**src/rtl/alu_uart_interface.sv**
```systemverilog
// Frame sequencer between the UART RX/TX pair and the ALU: collects A, B and opcode
// bytes, captures the ALU result one cycle later and hands it to the transmitter.
module alu_uart_interface #(
  parameter int NB_DATA_BUS = 8,
  parameter int NB_OPCODE   = 6,
  parameter int NB_DBG_LED  = 3
) (
  input  logic                   i_clock,
  input  logic                   i_reset,
  input  logic [NB_DATA_BUS-1:0] i_rx_data,
  input  logic                   i_rx_done,
  input  logic                   i_tx_done,
  input  logic [NB_DATA_BUS-1:0] i_alu_result,
  output logic [NB_DATA_BUS-1:0] o_first_operator,
  output logic [NB_DATA_BUS-1:0] o_second_operator,
  output logic [NB_OPCODE-1:0]   o_opcode,
  output logic [NB_DATA_BUS-1:0] o_tx_data,
  output logic                   o_tx_start,
  output logic [NB_DBG_LED-1:0]  o_led_dbg
);

  typedef enum logic [2:0] {
    WAIT_A  = 3'b001,
    WAIT_B  = 3'b010,
    WAIT_OP = 3'b011,
    CALC    = 3'b100,
    WAIT_TX = 3'b101
  } state_e;

  state_e                 state_q;
  logic [NB_DATA_BUS-1:0] first_q;
  logic [NB_DATA_BUS-1:0] second_q;
  logic [NB_OPCODE-1:0]   opcode_q;
  logic [NB_DATA_BUS-1:0] tx_data_q;
  logic                   tx_start_q;

  always_ff @(posedge i_clock or posedge i_reset) begin
    if (i_reset) begin
      state_q    <= WAIT_A;
      first_q    <= '0;
      second_q   <= '0;
      opcode_q   <= '0;
      tx_data_q  <= '0;
      tx_start_q <= 1'b0;
    end else begin
      case (state_q)
        WAIT_A: begin
          if (i_rx_done) begin
            first_q <= i_rx_data;
            state_q <= WAIT_B;
          end
        end
        WAIT_B: begin
          if (i_rx_done) begin
            second_q <= i_rx_data;
            state_q  <= WAIT_OP;
          end
        end
        WAIT_OP: begin
          if (i_rx_done) begin
            opcode_q <= i_rx_data[NB_OPCODE-1:0];
            state_q  <= CALC;
          end
        end
        CALC: begin
          tx_data_q  <= i_alu_result;
          tx_start_q <= 1'b1;
          state_q    <= WAIT_TX;
        end
        WAIT_TX: begin
          tx_start_q <= 1'b0;
          // a tx_done coinciding with our own start pulse belongs to no frame of ours
          if (i_tx_done && !tx_start_q) begin
            state_q <= WAIT_A;
          end
        end
        default: begin
          state_q    <= WAIT_A;
          tx_start_q <= 1'b0;
        end
      endcase
    end
  end

  assign o_first_operator  = first_q;
  assign o_second_operator = second_q;
  assign o_opcode          = opcode_q;
  assign o_tx_data         = tx_data_q;
  assign o_tx_start        = tx_start_q;
  assign o_led_dbg         = NB_DBG_LED'(state_q);

endmodule

```
**config.mk**
```make
export PLATFORM = asap7
export DESIGN_NAME = alu_uart_interface
export DESIGN_NICKNAME = d
export VERILOG_FILES = /design/src/rtl/alu_uart_interface.sv
export SDC_FILE = /design/constraint.sdc
export NUM_CORES = 1
export LEC_CHECK = 0
export BUFFER_PORTS_ARGS = -buffer_cell BUFx3_ASAP7_75t_R
export CAP_MARGIN = 20
export CELL_PAD_IN_SITES_DETAIL_PLACEMENT = 0
export CELL_PAD_IN_SITES_GLOBAL_PLACEMENT = 2
export CORE_MARGIN = 1
export CORE_UTILIZATION = 34
export CORNER = BC
export CTS_CLUSTER_DIAMETER = 50
export CTS_CLUSTER_SIZE = 8
export DETAILED_ROUTE_END_ITERATION = 8
export MAX_ROUTING_LAYER = M5
export PLACE_DENSITY_LB_ADDON = 0.1
export REMOVE_ABC_BUFFERS = 1
export SETUP_SLACK_MARGIN = 30.0
export SYNTH_ARGS = -nofsm -noshare
export SYNTH_HDL_FRONTEND = slang
export SYNTH_SLANG_ARGS = --single-unit
```
**constraint.sdc**
```tcl
# times in ps, capacitances in fF
create_clock -name i_clock -period 190 [get_ports i_clock]
set_clock_uncertainty 10 [all_clocks]
set_input_delay 0 -clock i_clock [delete_from_list [all_inputs] [get_ports i_clock]]
set_output_delay 0 -clock i_clock [all_outputs]
set_load 1 [all_outputs]
```
==> out/qor.txt, run 1 <==
status -> finished, final reports clean
Synth Flop Type -> DFFASRHQNx1
r2r endpoint -> o_first_operator[5]
yosys synthesis warning count -> 1
Slew @ Worst Pin -> 57.3 ps
Final Hold Viols -> 0
Detail Route M4 WL -> 40 um
Remaining DRCs -> 0
Peak VDD IR -> 6570 uV
combined flip-flop and latch cell area -> 12.9 sq um
Multi-input gate area -> 7.96 sq um
Total Power -> 1.47 mW
worst hold path class -> in -> reg
Total GRT Usage -> 8.62%
drt first pass iters -> 3
NetSw -> 0.488 mW
worst reg2reg path depth -> 3
post-synthesis adder-cell area fraction -> 0%
Lkg Pwr -> 17.7 nW
xor/xnor share of the synthesized area -> 0%
nets -> 317
post-synthesis sequential area ratio -> 54.6%
die width -> 10.3 um
Fill cells -> 382
grt total ovfl -> 0
synth unique cells -> 20
CTS tree -> done
Via-to-Cell Ratio -> 5.65
top fanout value on the critical path -> 20
Crit. Startpoint -> o_led_dbg[1]
share of total power in combinational logic -> 55.3%
CP Cell Sequence -> BUFx5, AND4x2, OA21x2
cell area after placement -> 30.7 sq um
flop-to-flop setup slack -> 34 ps
CP peak stage delay -> 45 ps
Syn Area/Cell -> 0.148 sq um
placed insts -> 300
Max clock buf depth -> 2
max cap viols -> 0
internal power -> 0.985 mW
post-layout instance area -> 35.3 sq um
M3 wire length -> 265 um
Flop pwr share -> 35.1%
post-DR wirelength/cell -> 1.60 um
Hold Path Origin -> i_alu_result[4]
CTS root buffer -> BUFx2
Setup crit end kind -> flop
critical path launch point type -> flop
Slew Viols, Final -> 0
initial DRC count -> 41
Top Ports -> 54
vias in the first global route -> 1925
CTS Buf Count -> 5
largest family of logic cells by synthesized area -> simple AND/OR/NAND/NOR gates
post-synthesis compound-gate area fraction -> 14.2%
n_diodes -> 0
share of flip-flops with an asynchronous set or reset -> 100%
# clock sinks -> 34
CP arrival -> 170 ps
Area Growth Syn to Fin -> 49.6%
Critical-path top delay cell -> DFFASRHQNx1
cell area after synthesis -> 23.6 sq um
Clock power frac -> 9.6%
Die Y -> 10.3 um
# setup viols final -> 0
worst hold stages -> 5
Hold EP -> o_tx_data[4]
Final min period -> 156 ps
worst endpoint required time -> 204 ps
Placer Congestion -> 0.577
largest net degree at the start of global routing -> 23
core area -> 66.9 sq um
total vias in the final route -> 2010
share of post-route cells with drive strength above 1 -> 52.0%
Max Clk Rate -> 6410 MHz
Die ar. -> 107 sq um
HPWL Detailed -> 393 um
latest clock arrival within the worst-skew pair -> 37 ps
Net Sw Frac -> 33.1%
post-synthesis cell count -> 159
ANT nets after route -> 0
first-pass GRT wire length -> 919 um
WS Path Type -> reg -> reg
port bufs -> 53
CTS H-tree lvls -> 2
total routed wire length on the M2 layer -> 234 um
max_slew headroom -> 82.1%
Routed WL -> 569 um
Starting Density -> 35.2%
Non-Filler Instances -> 356
fin crit share -> 82.1%
RSZ-0062 raised after global routing -> no
Row Count -> 30
Power Dens Cells -> 41800 nW/um^2
clock-pin slew on the worst setup and hold paths -> 22 ps
RR Startpoint -> o_led_dbg[1]
post-synthesis simple-gate area fraction -> 18.7%
Yosys reg bits -> 34
## routing by layer
layer / vias up / GRT usage (%) / part of all wire (%)
M6: 0 / - / 0
M5: 0 / 2.57 / 5.1
M1: 766 / - / -
M7: - / - / 0
M3: 117 / 12.3 / 47
M4: 35 / 2.32 / 7.0
M2: 1092 / 15.3 / 41
## worst max-delay path, delay by kind of cell (launching register included)
| kind | cells | cell delay, ps |
|---|---|---|
| flip-flops | 1 | 45 |
| AND/OR/NAND/NOR | 1 | 38 |
| buffers and inverters | 1 | 28 |
| AO/OA/AOI/OAI | 1 | 20 |
## how the worst max path moves through the flow
stage / end / slack [ps] / depth (start not counted)
2_1_floorplan: o_second_operator[0] / -20 / 3
3_5_place_dp: o_first_operator[4] / 30 / 3
6_report: o_first_operator[5] / 34 / 3
4_1_cts: o_led_dbg[2] / 28 / 3
3_3_place_gp: o_first_operator[3] / 30 / 3
5_1_grt: o_first_operator[6] / 30 / 3
## synthesized netlist by cell type (all sizes together), types with 2 or more instances
master,n,area [sq um]
DFFASRHQN,34,12.9
OR2,2,0.175
AO21,2,0.175
NAND2,4,0.467
OA21,30,3.06
OR4,22,2.25
BUF,11,1.27
AND4,3,0.335
INV,36,1.62
AND3,2,0.175
OR3,10,0.875
## metrics by stage
stage                     hold slack, ps  util (%)  worst slack, ps  TNS (ps)
after floorplan                    -2.40         -            -20.2      -261
after global placement              7.67      45.9             30.4         0
after detailed placement            8.04      45.9             29.8         0
after CTS                          0.501      51.9             28.4         0
after global routing                1.80      52.7             29.6         0
final                               2.84      52.7             34.0         0
## kinds of logic after synthesis
family / count (synthesis)
buffers and inverters: 47
AND/OR/NAND/NOR: 44
flip-flops: 34
AO/OA/AOI/OAI: 33
other: 1
## registers in the layout (all words and copies together) (netlist names)
register,flops
o_first_operator,8
o_second_operator,8
o_tx_data,8
o_opcode,6
o_led_dbg,3
o_tx_start,1
## power by group through the flow
stage	sequential, mW	clock [mW]	combinational (mW)
after floorplan	0.572	0	0.398
after global placement	0.534	0	0.726
after detailed placement	0.535	0	0.733
after CTS	0.525	0.146	0.787
after global routing	0.522	0.152	0.855
final	0.517	0.142	0.814
## final cells by class
class / instances / area share [%]
tap: 60 / 4.96
sequential: 34 / 36.5
inverter: 36 / 4.59
timing repair buffer: 107 / 25.6
tie: 34 / 4.21
clock buffer: 6 / 1.53
multi-input combinational: 79 / 22.6
## layout by cell type, fill, tap and decap left out, types with 3 or more instances in the layout
cell type	instances
BUFx3	59
DFFASRHQNx1	34
OA21x2	30
INVx1	34
NAND2x1	4
TIEHIx1	34
BUFx6f	4
AND4x2	3
BUFx2	47
OR4x1	22
OR3x1	10
## repair_timing
action                                  in CTS  in global routing
hold endpoints to repair                    45                  1
setup buffers                                4                  2
pin swaps                                    1                  4
endpoints found under the setup margin      28                 32
resized for setup                            1                  4
gates cloned                                 0                  2
hold buffers                                41                  1
Note: power is estimated with default switching activity, not from simulation.
==> inputs of run 2 (changes only) <==
Clock period 190 ps to 160 ps, I/O delays scaled along.
==> out/qor.txt, run 2 (synthesized netlist as in run 1, its figures left out) <==
nets -> 326
RR Startpoint -> o_led_dbg[1]
Max clock buf depth -> 2
Fill cells -> 394
Routed WL -> 581 um
ANT nets after route -> 0
grt total ovfl -> 0
Die Y -> 10.3 um
# setup viols final -> 0
Slew @ Worst Pin -> 34.9 ps
CTS root buffer -> BUFx2
Power Dens Cells -> 52200 nW/um^2
initial DRC count -> 33
Peak VDD IR -> 8980 uV
clock-pin slew on the worst setup and hold paths -> 24 ps
Area Growth Syn to Fin -> 57.7%
Fin Hold WS -> 1.83 ps
core area -> 66.9 sq um
Final min period -> 150 ps
Lkg Pwr -> 19.5 nW
Total GRT Usage -> 9.05%
most common cell after layout, fill and taps aside -> BUFx3
RSZ-0062 raised after global routing -> yes
Slew Viols, Final -> 0
CTS tree -> done
max cap viols -> 0
Setup crit end -> o_first_operator[4]
fin crit share -> 94.0%
status -> finished, final reports clean
Setup crit end kind -> flop
flop-to-flop setup slack -> 10 ps
worst reg2reg path depth -> 3
Die ar. -> 107 sq um
Crit. Startpoint -> o_led_dbg[1]
Flop pwr share -> 31.7%
port bufs -> 53
setup TNS -> 0 ps
vias in the first global route -> 1968
drt first pass iters -> 3
n_diodes -> 0
worst hold path class -> in -> reg
Max Clk Rate -> 6650 MHz
latest clock arrival within the worst-skew pair -> 37 ps
Clock power frac -> 12.5%
# clock sinks -> 34
die width -> 10.3 um
CTS H-tree lvls -> 2
GR peak layer -> M2
Row Count -> 30
most frequent cells in the layout -> BUFx3 (59), BUFx2 (49), DFFASRHQNx1 (34), TIEHIx1 (34), INVx1 (33)
Final Hold Viols -> 0
CP arrival -> 166 ps
Placer Congestion -> 0.603
first-pass GRT wire length -> 970 um
post-DR wirelength/cell -> 1.58 um
worst endpoint required time -> 176 ps
internal power -> 1.31 mW
WS Path Type -> reg -> reg
CTS Buf Count -> 5
largest net degree at the start of global routing -> 15
share of post-route cells with drive strength above 1 -> 54.4%
share of total power in combinational logic -> 55.8%
M4 Usage GRT -> 2.36%
HPWL Detailed -> 389 um
total vias in the final route -> 2036
r2r endpoint -> o_first_operator[4]
Starting Density -> 35.2%
M2 GRT Util -> 16.9%
NetSw -> 0.627 mW
Remaining DRCs -> 0
critical path launch point type -> flop
top fanout value on the critical path -> 8
Net Sw Frac -> 32.3%
Via-to-Cell Ratio -> 5.55
max_slew headroom -> 89.1%
M3 Track Usage GR -> 12.7%
Top Ports -> 54
Total Power -> 1.94 mW
[run 2: cell count changes in the layout (fill, tap and decap cells not counted), sizes merged]
cell	delta
BUF	+9
INV	+1
NOR2	+1
[run 2: power groups by stage]
stage	combinational [mW]	sequential (mW)	clock [mW]
floorplan	0.473	0.679	0
global placement	0.863	0.642	0
detailed placement	0.868	0.641	0
CTS	1.08	0.616	0.248
global route	1.13	0.623	0.260
finish	1.08	0.615	0.243
[run 2: final cells by class]
cell class | count | area [sq um] | share of cell area (%)
Clock buffer | 7 | 0.831 | 2.23
Timing Repair Buffer | 115 | 10.3 | 27.7
Sequential cell | 34 | 12.9 | 34.7
Tie cell | 34 | 1.49 | 4.00
Multi-Input combinational cell | 80 | 8.16 | 22.0
Tap cell | 60 | 1.75 | 4.70
Inverter | 36 | 1.69 | 4.55
Clock inverter | 1 | 0.0729 | 0.196
[run 2: repair_timing]
action,CTS,global route
gates resized for setup,22,3
gates cloned,6,0
endpoints found under the hold margin,53,2
setup endpoints to repair,37,37
pin swaps,14,6
setup buffers,8,0
hold buffers,41,2
[run 2: layer usage]
metal	up-vias	wire length [um]
M7	-	0
M6	0	0
M5	0	25
M4	38	44
M3	111	261
M2	1100	248
M1	787	-
[run 2: metrics by stage]
stage               utilization (%)  setup WS, ps  std cells  area, sq um
detailed placement             46.1         -4.69        302         30.9
floorplan                         -         -50.2        181         23.8
global placement               46.1         -2.00        302         30.9
global route                   55.6          6.61        367         37.2
CTS                            55.2          10.1        365         36.9
finish                         55.6          9.63        367         37.2
[run 2: worst max-delay path, stage by stage (launching register included)]
cell,delay [ps]
DFFASRHQNx1,53
BUFx6f,19
AND4x2,36
OA21x2,20
[run 2: how the worst min path moves through the flow]
stage	from	to	slack (ps)	depth (start not counted)
3_3_place_gp	i_reset	o_tx_data[2]	7	2
2_1_floorplan	i_rx_done	o_led_dbg[0]	-2	2
5_1_grt	i_alu_result[4]	o_tx_data[4]	0.6	5
3_5_place_dp	i_reset	o_tx_data[3]	8	2
4_1_cts	i_tx_done	o_led_dbg[2]	0.09	5
6_report	i_alu_result[4]	o_tx_data[4]	2	5
